<file path="config.mk">
export PLATFORM = asap7
export DESIGN_NAME = pcs_rx_link_seq
export DESIGN_NICKNAME = d
export VERILOG_FILES = /design/src/rtl/pcs25g_pkg.sv /design/src/rtl/pcs_seq_timer.sv /design/src/rtl/pcs_rx_link_seq.sv
export SDC_FILE = /design/constraint.sdc
export NUM_CORES = 1
export LEC_CHECK = 0
export ABC_AREA = 1
export BUFFER_PORTS_ARGS = -buffer_cell BUFx2_ASAP7_75t_R
export CORE_MARGIN = 1
export CORE_UTILIZATION = 55
export CORNER = BC
export CTS_CLUSTER_SIZE = 20
export DETAILED_ROUTE_END_ITERATION = 16
export PLACE_DENSITY_LB_ADDON = 0.15
export SYNTH_ARGS = -nofsm -noshare
export SYNTH_HDL_FRONTEND = slang
export SYNTH_SLANG_ARGS = --single-unit
</file>
<file path="constraint.sdc">
# times in ps, capacitances in fF
create_clock -name clk -period 370 [get_ports clk]
set_clock_uncertainty 15 [all_clocks]
set_input_delay 18.5 -clock clk [delete_from_list [all_inputs] [get_ports clk]]
set_output_delay 18.5 -clock clk [all_outputs]
set_load 3 [all_outputs]
</file>
<file path="src/rtl/pcs25g_pkg.sv">
`default_nettype none
// +----------------------------------------------------------------------------+
// | pcs25g_pkg                                                                 |
// | Shared types and default constants for the 25G/28G PCS receive sequencer.  |
// | Rev 1.0                                                                    |
// +----------------------------------------------------------------------------+
package pcs25g_pkg;

    typedef enum logic [2:0] {
        LANE_RST = 3'd0,
        BLK_LOCK = 3'd1,
        AM_LOCK  = 3'd2,
        DESKEW   = 3'd3,
        UP       = 3'd4
    } rx_seq_state_e;

    localparam int unsigned C_NLANES       = 4;
    localparam int unsigned C_LOCK_TIMEOUT = 4096;
    localparam int unsigned C_RETRY_MAX    = 8;
    localparam int unsigned C_RST_HOLD     = 16;

endpackage
`default_nettype wire

</file>
<file path="src/rtl/pcs_seq_timer.sv">
`default_nettype none
// +----------------------------------------------------------------------------+
// | pcs_seq_timer                                                              |
// | Loadable up-counter with terminal-count flag; wraps to zero on terminal.   |
// | Rev 1.0                                                                    |
// +----------------------------------------------------------------------------+
module pcs_seq_timer #(
    parameter int unsigned WIDTH = 12
) (
    input  logic             clk,
    input  logic             rst,
    input  logic             i_load,
    input  logic [WIDTH-1:0] i_load_val,
    input  logic [WIDTH-1:0] i_tc_val,
    output logic             o_tc
);

    logic [WIDTH-1:0] r_cnt;

    assign o_tc = (r_cnt == i_tc_val);

    always_ff @(posedge clk) begin
        if (rst) begin
            r_cnt <= '0;
        end else if (i_load) begin
            r_cnt <= i_load_val;
        end else if (o_tc) begin
            r_cnt <= '0;
        end else begin
            r_cnt <= r_cnt + 1'b1;
        end
    end

endmodule
`default_nettype wire

</file>
<file path="src/rtl/pcs_rx_link_seq.sv">
`default_nettype none
// +----------------------------------------------------------------------------+
// | pcs_rx_link_seq                                                            |
// | RX link bring-up sequencer: lane reset, polarity search, lock qualifying.  |
// | Rev 1.0                                                                    |
// +----------------------------------------------------------------------------+
module pcs_rx_link_seq
    import pcs25g_pkg::*;
#(
    parameter int unsigned NLANES       = C_NLANES,
    parameter int unsigned LOCK_TIMEOUT = C_LOCK_TIMEOUT,
    parameter int unsigned RETRY_MAX    = C_RETRY_MAX,
    parameter int unsigned RST_HOLD     = C_RST_HOLD
) (
    input  logic              clk,
    input  logic              rst,
    input  logic              infer_polar,
    input  logic [NLANES-1:0] given_polar,
    input  logic              infer_blocklock,
    input  logic [NLANES-1:0] given_blocklock,
    input  logic [NLANES-1:0] block_lock,
    input  logic [NLANES-1:0] am_lock,
    input  logic              deskew_done,
    input  logic              hi_ber,
    output logic [NLANES-1:0] lane_rst,
    output logic [NLANES-1:0] polar_inv,
    output logic              deskew_start,
    output logic              link_up,
    output logic [2:0]        state,
    output logic [7:0]        restart_cnt
);

    localparam int unsigned c_TMAX = (LOCK_TIMEOUT > RST_HOLD) ? LOCK_TIMEOUT : RST_HOLD;
    localparam int unsigned c_TW   = (c_TMAX > 1) ? $clog2(c_TMAX) : 1;
    localparam int unsigned c_RW   = $clog2(RETRY_MAX + 1);

    localparam logic [c_TW-1:0] c_LOCK_TC = c_TW'(LOCK_TIMEOUT - 1);
    localparam logic [c_TW-1:0] c_HOLD_TC = c_TW'(RST_HOLD - 1);
    localparam logic [c_RW-1:0] c_RETRY   = c_RW'(RETRY_MAX);

    rx_seq_state_e     r_state;
    rx_seq_state_e     w_nxt;
    logic [c_RW-1:0]   r_tmo;
    logic [c_RW-1:0]   w_tmo_inc;
    logic [NLANES-1:0] r_polar;
    logic [NLANES-1:0] w_polar_d;
    logic [NLANES-1:0] r_lane_rst;
    logic [NLANES-1:0] w_lane_rst_d;
    logic [NLANES-1:0] w_blk;
    logic [7:0]        r_restart;
    logic              r_dsk_start;
    logic              r_link_up;
    logic              w_dsk_start_d;
    logic              w_link_up_d;
    logic              w_rst_entry;
    logic              w_blk_all;
    logic              w_am_all;
    logic              w_tc;
    logic              w_blk_tmo;
    logic              w_state_chg;
    logic [c_TW-1:0]   w_tc_val;

    assign w_blk       = infer_blocklock ? block_lock : given_blocklock;
    assign w_blk_all   = &w_blk;
    assign w_am_all    = &am_lock;
    assign w_tmo_inc   = r_tmo + 1'b1;
    assign w_blk_tmo   = (r_state == BLK_LOCK) && w_tc;
    assign w_state_chg = (w_nxt != r_state);
    assign w_tc_val    = (r_state == LANE_RST) ? c_HOLD_TC : c_LOCK_TC;

    // One timer serves the reset hold and every lock phase; reloaded on each state entry.
    pcs_seq_timer #(
        .WIDTH      (c_TW)
    ) u_timer (
        .clk        (clk),
        .rst        (rst),
        .i_load     (w_state_chg),
        .i_load_val ({c_TW{1'b0}}),
        .i_tc_val   (w_tc_val),
        .o_tc       (w_tc)
    );

    always_ff @(posedge clk) begin
        if (rst) begin
            r_state <= LANE_RST;
        end else begin
            r_state <= w_nxt;
        end
    end

    // Loss events outrank timeouts, which outrank forward progress.
    always_comb begin
        w_nxt = r_state;
        unique case (r_state)
            LANE_RST: begin
                if (w_tc) w_nxt = BLK_LOCK;
            end
            BLK_LOCK: begin
                if (w_tc) begin
                    if (w_tmo_inc == c_RETRY) w_nxt = LANE_RST;
                end else if (w_blk_all) begin
                    w_nxt = AM_LOCK;
                end
            end
            AM_LOCK: begin
                if (!w_blk_all)    w_nxt = BLK_LOCK;
                else if (w_tc)     w_nxt = LANE_RST;
                else if (w_am_all) w_nxt = DESKEW;
            end
            DESKEW: begin
                if (!w_blk_all)       w_nxt = BLK_LOCK;
                else if (!w_am_all)   w_nxt = AM_LOCK;
                else if (w_tc)        w_nxt = LANE_RST;
                else if (deskew_done) w_nxt = UP;
            end
            UP: begin
                if (hi_ber || !w_blk_all) w_nxt = BLK_LOCK;
                else if (!w_am_all)       w_nxt = AM_LOCK;
                else if (!deskew_done)    w_nxt = DESKEW;
            end
            default: w_nxt = LANE_RST;
        endcase
    end

    always_comb begin
        w_lane_rst_d  = {NLANES{w_nxt == LANE_RST}};
        w_dsk_start_d = (w_nxt == DESKEW) && (r_state != DESKEW);
        w_link_up_d   = (w_nxt == UP);
        w_rst_entry   = (w_nxt == LANE_RST) && (r_state != LANE_RST);
    end

    generate
        for (genvar gi = 0; gi < NLANES; gi++) begin : g_polar
            assign w_polar_d[gi] = !infer_polar ? given_polar[gi] :
                                   (w_blk_tmo && !w_blk[gi]) ? ~r_polar[gi] : r_polar[gi];
        end
    endgenerate

    always_ff @(posedge clk) begin
        if (rst) begin
            r_lane_rst  <= '1;
            r_dsk_start <= 1'b0;
            r_link_up   <= 1'b0;
            r_restart   <= 8'd0;
            r_tmo       <= '0;
            r_polar     <= infer_polar ? '0 : given_polar;
        end else begin
            r_lane_rst  <= w_lane_rst_d;
            r_dsk_start <= w_dsk_start_d;
            r_link_up   <= w_link_up_d;
            r_polar     <= w_polar_d;
            if (w_rst_entry && (r_restart != 8'hFF)) begin
                r_restart <= r_restart + 8'd1;
            end
            if (r_state == LANE_RST) begin
                r_tmo <= '0;
            end else if (w_blk_tmo) begin
                r_tmo <= w_tmo_inc;
            end
        end
    end

    assign lane_rst     = r_lane_rst;
    assign polar_inv    = r_polar;
    assign deskew_start = r_dsk_start;
    assign link_up      = r_link_up;
    assign state        = r_state;
    assign restart_cnt  = r_restart;

endmodule
`default_nettype wire

</file>
## Yosys cells after proc, flatten, opt, wreduce, memory -nomap -nowiden

Cells that the tools add are included.

| word-level totals | value |
|---|---|
| input port bits | 22 |
| register bits after elaboration | 34 |
| output and inout port bits | 21 |

| operators by class | value |
|---|---|
| reductions and logical operators | 21 |
| add/subtract/negate cells | 3 |
| muxes and demuxes | 27 |
| equal/unequal tests | 15 |
| bitwise gates (word level) | 4 |

Operators with widths:

| kind | number |
|---|---|
| 2-to-1 mux 3 bit | 14 |
| inequality test 3 x 2 -> 1 bit, second input constant | 5 |
| case mux 3 bit (5 select lines) | 1 |
| adder 12 x 1 -> 12 bit, second input constant | 1 |
| equality test 12 bit | 1 |
| 2-to-1 mux 12 bit | 1 |
| 2-to-1 mux 4 bit | 3 |
| equality test 3 x 2 -> 1 bit, second input constant | 3 |
| adder 8 x 1 -> 8 bit, second input constant | 1 |
| logical AND 1 bit | 8 |
| 2-to-1 mux 1 bit | 8 |
| inequality test 8 bit, second input constant | 1 |
| AND reduction 4 bit | 2 |
| equality test 3 bit, second input constant | 2 |
| zero test 3 bit | 2 |
| zero test 1 bit | 5 |
| adder 4 x 1 -> 4 bit, second input constant | 1 |
| equality test 4 bit, second input constant | 1 |
| inverter 1 bit | 4 |
| equality test 3 x 1 -> 1 bit, second input constant | 1 |
| inequality test 3 bit | 1 |
| nonzero test 3 bit | 1 |
| OR reduction 3 bit | 1 |
| OR reduction 2 bit | 1 |
| logical OR 1 bit | 1 |

## Logic depth before layout (Yosys ltp)

Gate-level depths: netlist of run 1.

| depth | value |
|---|---|
| word-level depth | 10 |
| mapped depth | 13 |
| gate-level depth less buffers | 12 |

## By module

From an unflattened synthesis of run 1, not the netlist that was laid out.

| unflattened totals | value |
|---|---|
| cells, all modules | 346 |
| area total of the unflattened synthesis | 39.935 um2 |

By module, submodules not included:

| module | area an instance (um2) | cells an instance | instances |
|---|---|---|---|
| pcs_rx_link_seq | 25.632 | 232 | 1 |
| pcs_seq_timer | 14.303 | 114 | 1 |

## Worst setup path after synthesis of run 1

Ideal clock, no wire load.

| timing path | value |
|---|---|
| kind | register to register |
| start | reg u_timer.r_cnt[8] |
| end | reg u_timer.r_cnt[10] |
| buffers on the path | 1 |
| required time | 340.1 ps |
| slack | 113.0 ps |
| stages on the path, launching flop included | 13 |
| setup time | 14.9 ps |
| arrival | 227.1 ps |
| path through | DFFHQNx1 -> NOR2x1 -> NAND2x1 -> OAI21x1 -> NAND2x2 -> NOR2x2 -> NOR2x1 -> INVx2 -> NAND2x1 -> OAI22x1 -> NOR2x2 -> BUFx12f -> AND2x4 |

| between the ends | value |
|---|---|
| longest elaborated chain between the ends | 7 |
| elaborated cells between the ends (all ways) | 12 |

RTL lines:

| item | line | source |
|---|---|---|
| from (decl) | pcs_seq_timer.sv:18 | `logic [WIDTH-1:0] r_cnt;` |
| from (signal assigned) | pcs_seq_timer.sv:26 | `r_cnt <= i_load_val;` |
| from (signal assigned) | pcs_seq_timer.sv:30 | `r_cnt <= r_cnt + 1'b1;` |
| equality test 12 bit | pcs_seq_timer.sv:20 | `assign o_tc = (r_cnt == i_tc_val);` |
| 2-to-1 mux 3 bit | pcs_rx_link_seq.sv:113 | `else if (w_tc) w_nxt = LANE_RST;` |
| 2-to-1 mux 3 bit | pcs_rx_link_seq.sv:112 | `else if (!w_am_all) w_nxt = AM_LOCK;` |
| 2-to-1 mux 3 bit | pcs_rx_link_seq.sv:111 | `if (!w_blk_all) w_nxt = BLK_LOCK;` |
| case mux 3 bit (5 select lines) | pcs_rx_link_seq.sv:94 | `unique case (r_state)` |
| inequality test 3 bit | pcs_rx_link_seq.sv:68 | `assign w_state_chg = (w_nxt != r_state);` |
| OR reduction 3 bit (no source line) | n/a |  |

Parallel ways exist; a longest one is shown, timed or not.
A chain may end at the register's enable or synchronous reset.

## Worst setup path in the final report of run 1

| timing path | value |
|---|---|
| start | reg r_state[0] (netlist: state[0]) |
| end | reg u_timer.r_cnt[1] |

| between the ends | value |
|---|---|
| longest elaborated chain between the ends | 9 |
| elaborated cells between the ends (all ways) | 24 |

RTL lines:

| item | line | source |
|---|---|---|
| from (decl) | pcs_rx_link_seq.sv:41 | `rx_seq_state_e r_state;` |
| from (signal assigned) | pcs_rx_link_seq.sv:87 | `r_state <= w_nxt;` |
| zero test 3 bit | pcs_rx_link_seq.sv:69, pcs_rx_link_seq.sv:94 |  |
| 2-to-1 mux 12 bit | pcs_rx_link_seq.sv:69 | `assign w_tc_val = (r_state == LANE_RST) ? c_HOLD_TC : c_LOCK_TC;` |
| equality test 12 bit | pcs_seq_timer.sv:20 |  |
| 2-to-1 mux 3 bit | pcs_rx_link_seq.sv:113 |  |
| 2-to-1 mux 3 bit | pcs_rx_link_seq.sv:112 |  |
| 2-to-1 mux 3 bit | pcs_rx_link_seq.sv:111 |  |
| case mux 3 bit (5 select lines) | pcs_rx_link_seq.sv:94 |  |
| inequality test 3 bit | pcs_rx_link_seq.sv:68 |  |
| OR reduction 3 bit (no source line) * | n/a |  |

Every way passes the cells marked *; elsewhere a longest branch is shown, timed or not.

==> results.py, run 1 <==
metrics = {
    "final_layout": {
        "fill_cells": 377,
        "drive_above_1_share": 0.331,
        "fin_nets": 375,
        "insertedDiodeCount": 0,
        "area_growth_pct": 12.7,
        "mostFrequentLayoutCell": "BUFx2",
        "final_cell_mix": "55 x BUFx2, 47 x INVx1, 43 x NAND2x1",
    },
    "placement": {
        "numPortBuffers": 42,
        "gp_congestion": 0.516,
        "dp_hpwl_microns": 463,
        "place_ws_ps": 75.5,
    },
    "synthesis": {
        "yosysSeqAreaShare": 0.263,
        "ys_top_cells_by_area": "DFFHQNx1 26%, NAND2x1 10%, NOR2x1 9.1%",
        "netlist_area_sq_um": 36.6,
        "synth_comb_area_leader": "simple AND/OR/NAND/NOR gates",
        "synth-compound-area-share": 0.189,
        "ys_warn_count": 1,
        "syn_inst": 308,
        "syn_area_per_cell_sq_um": 0.119,
        "synth_top_area_cell": "DFFHQNx1",
        "synth_nets": 330,
        "synth-seq-cells": 33,
        "synthAdderAreaFrac": 0,
        "synth-xor-area-share": 0.0702,
        "synth_top_area_share": 0.263,
        "synth_cell_type_count": 27,
        "synthSimpleGateAreaFrac": 0.378,
    },
    "timing": {
        "rsz0062_at_grt": "no",
        "finalSetupViolCount": 0,
        "min_period_over_period": 0.793,
        "setup_slack_ps": 76.5,
        "fmax_ghz": 3.41,
        "period_needed_ps": 293,
        "drv_slew": 0,
        "final.setup.tns_ps": 0,
        "hold_viol": 0,
        "worstMarginPinSlew_ps": 79.3,
        "fin_hold_ws_ps": 1.32,
        "relSlewSlack": 0.752,
    },
    "run_status": {
        "status": "complete, no violations",
    },
    "pwr": {
        "power_uw": 264,
        "power_density_nw_per_um2": 6410,
        "vdd_drop_max_uv": 2030,
        "leakagePower_nw": 26.5,
    },
    "worst_setup_path": {
        "startpoint": "state[0]$_SDFF_PP0_",
        "critPathRequiredTime_ps": 386,
        "crit_fanout": 12,
        "r2r_start": "state[0]$_SDFF_PP0_",
        "end_kind": "flip-flop",
        "cp.arrival_ps": 309,
        "startpoint_type": "flip-flop",
        "crit_type": "reg2reg",
    },
    "route": {
        "routed_wl_microns": 573,
        "vias": 2399,
        "initialDrtViolationCount": 32,
        "ant_nets": 0,
        "viasPerCell": 5.84,
        "routedWlPerCell_microns": 1.39,
        "firstDrtPassIters": 2,
        "drc": 0,
    },
    "cts": {
        "clk_latency_ps": 38,
        "post_cts_resized": 0,
        "cts_made_buffers": 5,
        "ctsRootBufferMaster": "BUFx2",
        "post-cts-setup-buffer-count": 0,
        "clk_pin_slew_worst_paths_ps": 25,
        "cts_sinks": 33,
        "htree_levels": 2,
        "clock_path_buffers": 2,
        "cts_tree": "done",
        "holdBufCountCts": 8,
    },
    "floorplanning": {
        "die_y_microns": 10.2,
        "initial_core_util": 0.577,
        "rows": 29,
        "die_w_microns": 10.2,
        "io_pins": 43,
        "die_area_sq_um": 103,
        "design.core.area_sq_um": 63.4,
    },
    "global_routing": {
        "grt_pass1_vias": 2363,
        "grt_pass1_wl_microns": 995,
        "overflow": 0,
        "grt_usage": 0.0746,
        "grt_max_degree": 15,
    },
    "run": {
        "cap_violations": 0,
    },
    "worst_hold_path": {
        "hp-class": "in2reg",
        "min-delay-start": "given_polar[0]",
    },
}
## flip-flops by register name (all words and copies together), names as in the netlist
name           count
deskew_start       1
lane_rst           1
link_up            1
polar_inv          4
r_tmo              4
restart_cnt        8
state              2
u_timer.r_cnt     12
## cell usage after synthesis, drive strengths merged
cell type / n
NAND2: 46
NAND3: 12
AO21: 14
AND5: 1
AOI21: 18
AO22: 4
DFFHQN: 33
AND3: 7
BUF: 12
OAI21: 17
NOR2: 42
NOR3: 1
XNOR2: 3
INV: 51
XOR2: 13
AOI221: 1
AND2: 25
OA21: 7
OAI22: 1
## per-stage QoR
| stage | util | instance area (sq um) | cells |
|---|---|---|---|
| final | 0.650 | 41.2 | 411 |
| after global placement | 0.630 | 39.9 | 396 |
| after global routing | 0.650 | 41.2 | 411 |
| after floorplan | - | 36.6 | 308 |
| after CTS | 0.650 | 41.2 | 411 |
| after detailed placement | 0.630 | 39.9 | 396 |
## cell type report
cell class | count | area (sq um) | area share
inverter | 51 | 2.29 | 0.0556
sequential | 33 | 9.62 | 0.234
clock buffer | 6 | 0.598 | 0.0145
tap | 58 | 1.69 | 0.0410
multi-input combinational | 212 | 23.3 | 0.565
clock inverter | 1 | 0.0729 | 0.00177
timing repair buffer | 50 | 3.65 | 0.0885
## worst max-delay path, stage by stage (launching register included)
cell      delay, ps
DFFHQNx1         70
NAND3x2          31
OAI21x1          29
NAND2x2          19
NOR2x2           16
NOR2x1           16
INVx2             9
NAND2x1          14
OAI22x1          13
NOR2x2           28
AND2x2           20
## power breakdown
group	leakage, nW	switching, mW	internal, mW	total (mW)
sequential	5.36	0.00290	0.137	0.140
clock	0.495	0.0489	0.0380	0.0869
combinational	20.7	0.0197	0.0173	0.0370
total	26.5	0.0715	0.193	0.264
## path summary, 6_finish.rpt
| check | endpoint | slack (ps) | depth (start not counted) |
|---|---|---|---|
| setup / recovery | u_timer.r_cnt[1]$_SDFF_PP0_ | 77 | 10 |
| hold / removal | polar_inv[0]$_DFFE_PP_ | 1 | 4 |
| setup reg to reg | u_timer.r_cnt[1]$_SDFF_PP0_ | 77 | 10 |
| hold reg to reg | restart_cnt[7]$_SDFFE_PP0P_ | 25 | 1 |
## kinds of logic after synthesis
family | count (synthesis)
and+or+nand+nor | 134
buffers and inverters | 63
AOI/OAI and AO/OA | 62
DFF | 33
xor gates and xnor gates | 16
## per-layer routing
metal	global-route usage	vias to the layer above	routed length, microns
M1	-	1040	-
M2	0.166	1238	234
M3	0.141	91	268
M4	0.0310	30	44
M5	0.0269	0	25
M6	0	0	0
M7	0	-	0
(Power assumes the default switching activity.)
==> run 2: changes to the inputs <==
--- a/config.mk
+++ b/config.mk
@@ -5,7 +5,7 @@
 export SDC_FILE = /design/constraint.sdc
 export NUM_CORES = 1
 export LEC_CHECK = 0
-export ABC_AREA = 1
+export ABC_AREA = 0
 export BUFFER_PORTS_ARGS = -buffer_cell BUFx2_ASAP7_75t_R
 export CORE_MARGIN = 1
 export CORE_UTILIZATION = 55
==> constraint.sdc (replaced) <==
# times in ps, capacitances in fF
create_clock -name clk -period 275 [get_ports clk]
set_clock_uncertainty 15 [all_clocks]
set_input_delay 13.75 -clock clk [delete_from_list [all_inputs] [get_ports clk]]
set_output_delay 13.75 -clock clk [all_outputs]
set_load 3 [all_outputs]
==> run 2 against run 1 <==
Non-clock buffer count up 26. Synthesized cell count fell by 27%. Sequential power rose by 33%. Worst setup slack worse by 65 ps. Critical path depth shrank 2. Flip-flop and latch count did not move. Utilization grew 5.9 points. Via count fell by 8.1%. Cell count fell by 15%. First-iteration DRC count grew 47%. Cell area down 14%. Sequential share of layout area is 3.8 points higher. Critical endpoint is now u_timer.r_cnt[7]$_SDFF_PP0_. Largest cell class unchanged. Highest routed layer unchanged.
==> results.py, run 2 <==
metrics = {
    "run_status": {
        "status": "complete, no violations",
    },
    "timing": {
        "period_needed_ps": 263,
        "finalSetupViolCount": 0,
        "fmax_ghz": 3.80,
        "relSlewSlack": 0.852,
        "hold_viol": 0,
        "fin_hold_ws_ps": 5.49,
        "worstMarginPinSlew_ps": 47.3,
        "rsz0062_at_grt": "no",
        "drv_slew": 0,
        "min_period_over_period": 0.957,
    },
    "synthesis": {
        "synth_top_cells_by_count": "33 x DFFHQNx1, 31 x INVx1, 19 x NAND2x1, 16 x AND3x1, 13 x NOR2x1",
        "netlist_area_sq_um": 28.3,
        "synth_top_area_share": 0.340,
        "ys_top_cells_by_area": "DFFHQNx1 34%, NAND2x1 5.9%, AND3x1 4.9%",
        "yosysSeqAreaShare": 0.340,
        "ys.flop_type": "DFFHQNx1",
        "synth_cell_type_count": 36,
        "syn_inst": 224,
        "ys_warn_count": 1,
        "synth_top_area_cell": "DFFHQNx1",
        "synth-seq-cells": 33,
        "syn_area_per_cell_sq_um": 0.127,
        "synth_nets": 246,
        "yosysMostFrequentCell": "DFFHQNx1",
        "async_reset_ff_frac": 0,
    },
    "floorplanning": {
        "rows": 26,
        "die_w_microns": 9.18,
        "design.core.area_sq_um": 50.0,
        "die_y_microns": 9.18,
        "initial_core_util": 0.566,
        "die_area_sq_um": 84.2,
        "io_pins": 43,
    },
    "final_layout": {
        "layout.cells.non_filler": 350,
        "largest_reg_flops": 12,
        "fin_nets": 319,
        "post-route-util": 0.709,
        "mostFrequentLayoutCell": "BUFx2",
        "seq_area_sq_um": 9.62,
        "multi_input_area_sq_um": 16.4,
        "area_growth_pct": 25.1,
        "final_cell_mix": "65 x BUFx2, 33 x DFFHQNx1, 31 x INVx1",
        "fill_cells": 270,
        "largest-register": "u_timer.r_cnt",
        "drive_above_1_share": 0.423,
        "insertedDiodeCount": 0,
    },
    "placement": {
        "numPortBuffers": 42,
        "dp.cells": 323,
        "gp_congestion": 0.535,
        "dp_hpwl_microns": 400,
    },
    "worst_setup_path": {
        "cp.arrival_ps": 278,
        "startpoint_type": "flip-flop",
        "crit_type": "reg2reg",
        "critPathMostFrequentCell": "AOI211x1",
        "critPathRequiredTime_ps": 290,
        "crit_path_top_delay_cell": "DFFHQNx1",
        "reg2reg_slack_ps": 12,
        "cp_top_family": "simple AND/OR/NAND/NOR gates",
        "max_stage_delay_ps": 49,
        "path_buf_inv": 1,
        "r2r-end": "u_timer.r_cnt[7]$_SDFF_PP0_",
        "worstPathCellList": "AND4x1 -> AND5x2 -> AOI211x1 -> OA211x2 -> OR5x1 -> AOI211x1 -> BUFx6f -> AND3x1",
        "worstRegToRegCells": 8,
        "crit_fanout": 12,
        "r2r_start": "u_timer.r_cnt[8]$_SDFF_PP0_",
        "end_kind": "flip-flop",
    },
    "route": {
        "firstDrtPassIters": 3,
        "viasPerCell": 6.30,
        "routed_wl_microns": 531,
        "routedWlPerCell_microns": 1.52,
        "initialDrtViolationCount": 47,
        "vias": 2204,
        "ant_nets": 0,
        "drc": 0,
    },
    "pwr": {
        "vdd_drop_max_uv": 2590,
        "power_density_nw_per_um2": 9250,
        "leakagePower_nw": 24.0,
    },
    "cts": {
        "ctsRootBufferMaster": "BUFx2",
        "clk_pin_slew_worst_paths_ps": 23,
        "htree_levels": 2,
        "cts_sinks": 33,
        "clk_latency_ps": 38,
        "cts_tree": "done",
        "cts_made_buffers": 5,
        "clock_path_buffers": 2,
    },
    "global_routing": {
        "grt_usage": 0.0808,
        "grt_max_degree": 13,
        "overflow": 0,
        "grt_pass1_wl_microns": 889,
        "grt_pass1_vias": 2086,
    },
    "worst_hold_path": {
        "holdPathEnd": "link_up$_SDFF_PP0_",
        "min-delay-start": "hi_ber",
        "hold_depth": 5,
        "hp-class": "in2reg",
    },
    "run": {
        "cap_violations": 0,
    },
}
[run 2: layer usage]
| metal | wire length [microns] | share of wire | vias to the layer above | global-route usage |
|---|---|---|---|---|
| M3 | 251 | 0.47 | 108 | 0.159 |
| M6 | 0 | 0 | 0 | 0 |
| M2 | 223 | 0.42 | 1157 | 0.179 |
| M7 | 0 | 0 | - | 0 |
| M1 | - | - | 915 | - |
| M5 | 17 | 0.032 | 0 | 0.0235 |
| M4 | 39 | 0.073 | 24 | 0.0292 |
[run 2: area by class of cell]
cell class | instances | share of cell area
Multi-Input combinational cell | 150 | 0.462
Sequential cell | 33 | 0.271
Timing Repair Buffer | 76 | 0.168
Tap cell | 52 | 0.0428
Inverter | 31 | 0.0382
Clock buffer | 7 | 0.0156
Clock inverter | 1 | 0.00206
[run 2: what timing repair did]
action                     4_1_cts  5_1_grt
setup endpoints to repair        7        0
hold endpoints to repair        13        0
hold buffers                    17        0
setup buffers                    2        0
resized for setup                0        0
[run 2: through the flow]
stage               TNS [ps]  instance area, sq um  setup WS (ps)  power [mW]
finish                     0                  35.5           11.9       0.328
global route               0                  35.5           3.74       0.337
CTS                        0                  35.5           12.8       0.329
global placement       -5.55                  33.3          -1.79       0.227
floorplan                  0                  28.3           1.82       0.215
detailed placement     -29.1                  33.3          -3.66       0.227
[run 2: cells by family (layout without fill, tap and decap cells)]
logic type | Yosys count | count (layout) | synth area share
AND/OR/NAND/NOR | 98 | 98 | 0.345
AO/OA/AOI/OAI | 42 | 42 | 0.176
buffers and inverters | 41 | 115 | 0.0828
flip-flops | 33 | 33 | 0.340
XOR/XNOR | 10 | 10 | 0.0566
[run 2: worst reg2reg max path, delay by kind of cell, from the launching register on]
family / cells / stage delay (ps)
compound gates: 3 / 54
buf+inv: 1 / 19
flops: 1 / 49
simple gates: 4 / 119
[run 2: worst max path at each step]
stage	startpoint	to	slack, ps	cells after the start
6_report	u_timer.r_cnt[8]$_SDFF_PP0_	u_timer.r_cnt[7]$_SDFF_PP0_	12	8
5_1_grt	u_timer.r_cnt[8]$_SDFF_PP0_	u_timer.r_cnt[5]$_SDFF_PP0_	4	8
4_1_cts	u_timer.r_cnt[8]$_SDFF_PP0_	u_timer.r_cnt[5]$_SDFF_PP0_	13	8
3_5_place_dp	u_timer.r_cnt[8]$_SDFF_PP0_	u_timer.r_cnt[1]$_SDFF_PP0_	-4	8
3_3_place_gp	u_timer.r_cnt[8]$_SDFF_PP0_	u_timer.r_cnt[1]$_SDFF_PP0_	-2	8
2_1_floorplan	state[1]$_SDFF_PP0_	u_timer.r_cnt[8]$_SDFF_PP0_	2	8
[run 2: report_power, final]
group	internal (mW)	switching (mW)
clock network	0.0397	0.0624
logic	0.0225	0.0175
registers	0.183	0.00314
==> run 3: changes to the inputs <==
--- a/config.mk
+++ b/config.mk
@@ -7,7 +7,7 @@
 export LEC_CHECK = 0
 export ABC_AREA = 0
 export BUFFER_PORTS_ARGS = -buffer_cell BUFx2_ASAP7_75t_R
-export CORE_MARGIN = 1
+export CORE_MARGIN = 1.2
 export CORE_UTILIZATION = 55
 export CORNER = BC
 export CTS_CLUSTER_SIZE = 20
==> constraint.sdc (replaced) <==
# times in ps, capacitances in fF
create_clock -name clk -period 280 [get_ports clk]
set_clock_uncertainty 15 [all_clocks]
set_input_delay 14 -clock clk [delete_from_list [all_inputs] [get_ports clk]]
set_output_delay 14 -clock clk [all_outputs]
set_load 3 [all_outputs]
==> run 3 against run 2 <==
Utilization shrank 0.76 points. Combinational power shrank 6.5%. Via count is 0.23% higher. Highest routed layer unchanged.
==> results.py, run 3 (synthesized netlist as in run 2, its figures left out) <==
metrics = {
    "worst_setup_path": {
        "r2r-end": "u_timer.r_cnt[8]$_SDFF_PP0_",
        "startpoint": "u_timer.r_cnt[1]$_SDFF_PP0_",
        "end_kind": "flip-flop",
        "crit_type": "reg2reg",
        "startpoint_type": "flip-flop",
        "cp.arrival_ps": 278,
        "r2r_start": "u_timer.r_cnt[1]$_SDFF_PP0_",
        "endpoint": "u_timer.r_cnt[8]$_SDFF_PP0_",
        "critPathRequiredTime_ps": 295,
        "reg2reg_slack_ps": 17,
        "crit_fanout": 12,
        "worstRegToRegCells": 8,
    },
    "cts": {
        "cts_made_buffers": 5,
        "cts_tree": "done",
        "clk_pin_slew_worst_paths_ps": 23,
        "post_cts_resized": 0,
        "cts_sinks": 33,
        "clk_latency_ps": 37,
        "htree_levels": 2,
        "ctsRootBufferMaster": "BUFx2",
        "clock_path_buffers": 2,
    },
    "route": {
        "dr_wl_m4_microns": 58,
        "routed_wl_microns": 546,
        "routedWlPerCell_microns": 1.58,
        "drc": 0,
        "ant_nets": 0,
        "vias": 2209,
        "initialDrtViolationCount": 49,
        "drt-m2-wl_microns": 210,
        "dr_wl_m3_microns": 260,
        "firstDrtPassIters": 4,
        "viasPerCell": 6.38,
    },
    "pwr": {
        "power_uw": 317,
        "power_density_nw_per_um2": 9020,
        "vdd_drop_max_uv": 2070,
        "leakagePower_nw": 23.5,
    },
    "timing": {
        "hold_viol": 0,
        "drv_slew": 0,
        "period_needed_ps": 263,
        "final.setup.tns_ps": 0,
        "worstMarginPinSlew_ps": 48.9,
        "fmax_ghz": 3.80,
        "relSlewSlack": 0.847,
        "setup_slack_ps": 16.6,
        "finalSetupViolCount": 0,
        "min_period_over_period": 0.941,
        "rsz0062_at_grt": "no",
    },
    "floorplanning": {
        "io_pins": 43,
        "die_area_sq_um": 91.7,
        "design.core.area_sq_um": 50.0,
        "die_w_microns": 9.58,
        "die_y_microns": 9.58,
        "initial_core_util": 0.566,
        "rows": 26,
    },
    "global_routing": {
        "grt_pass1_wl_microns": 900,
        "grt_pass1_vias": 2102,
        "grt_usage": 0.0763,
        "grt_max_degree": 15,
        "overflow": 0,
    },
    "worst_hold_path": {
        "hp-class": "in2reg",
    },
    "final_layout": {
        "fin_area_sq_um": 35.1,
        "mostFrequentLayoutCell": "BUFx2",
        "largest_reg_flops": 12,
        "largest-register": "u_timer.r_cnt",
        "final_cell_mix": "64 x BUFx2, 33 x DFFHQNx1, 31 x INVx1",
        "area_growth_pct": 23.8,
        "insertedDiodeCount": 0,
        "post-route-util": 0.701,
        "drive_above_1_share": 0.415,
        "fin_nets": 316,
    },
    "placement": {
        "dp_hpwl_microns": 405,
        "gp_congestion": 0.524,
        "place_ws_ps": 1.82,
        "numPortBuffers": 42,
        "placed_area_sq_um": 33.0,
    },
    "run_status": {
        "status": "complete, no violations",
    },
    "run": {
        "cap_violations": 0,
    },
}
==> run 3: changes by cell type in the layout (fill, tap and decap cells not counted) <==
cell	previous run	this run
BUFx2	65	64
BUFx3	14	13
BUFx6f	3	2
INVx3	1	0
==> run 3: worst max-delay path: stages (launching register included) <==
cell and delay (ps):
DFFHQNx1 53, OR4x1 38, NOR2x2 15, AOI211x1 16
OA211x2 27, OR5x1 35, AOI211x1 14, BUFx6f 19
AND3x1 19
==> run 3: how the worst min path moves through the flow <==
| stage | from | endpoint | cells after the start |
|---|---|---|---|
| after floorplan | given_polar[0] | polar_inv[0]$_DFFE_PP_ | 1 |
| final | infer_polar | polar_inv[1]$_DFFE_PP_ | 5 |
| after global routing | given_polar[3] | polar_inv[3]$_DFFE_PP_ | 5 |
| after global placement | given_polar[1] | polar_inv[1]$_DFFE_PP_ | 2 |
| after detailed placement | given_polar[1] | polar_inv[1]$_DFFE_PP_ | 2 |
| after CTS | infer_polar | polar_inv[1]$_DFFE_PP_ | 5 |
==> run 3: metal layers <==
layer  GRT usage  part of all wire
M5        0.0179             0.027
M3         0.153              0.48
M7             0                 0
M2         0.163              0.38
M4        0.0376              0.11
M6             0                 0
==> run 3: what timing repair did <==
action / CTS / global route
endpoints found under the hold margin: 13 / 0
setup endpoints to repair: 0 / 12
hold buffers: 16 / 0
setup buffers: 0 / 3
==> run 3: cell type report <==
type	count	area [sq um]
sequential	33	9.62
inverter	31	1.36
clock buffer	7	0.554
tap	52	1.52
timing repair buffer	73	5.66
multi-input combinational	150	16.4
fill	303	15.0
==> run 3: per-stage QoR <==
stage	instances	hold slack [ps]
after floorplan	224	3.03
after global placement	320	14.5
after detailed placement	320	14.8
after CTS	343	5.98
after global routing	346	7.74
final	346	8.12
==> run 3: power by group <==
group	total (mW)	switching, mW	internal (mW)
sequential	0.183	0.00348	0.180
clock	0.0960	0.0588	0.0372
combinational	0.0374	0.0163	0.0211
total	0.317	0.0785	0.238
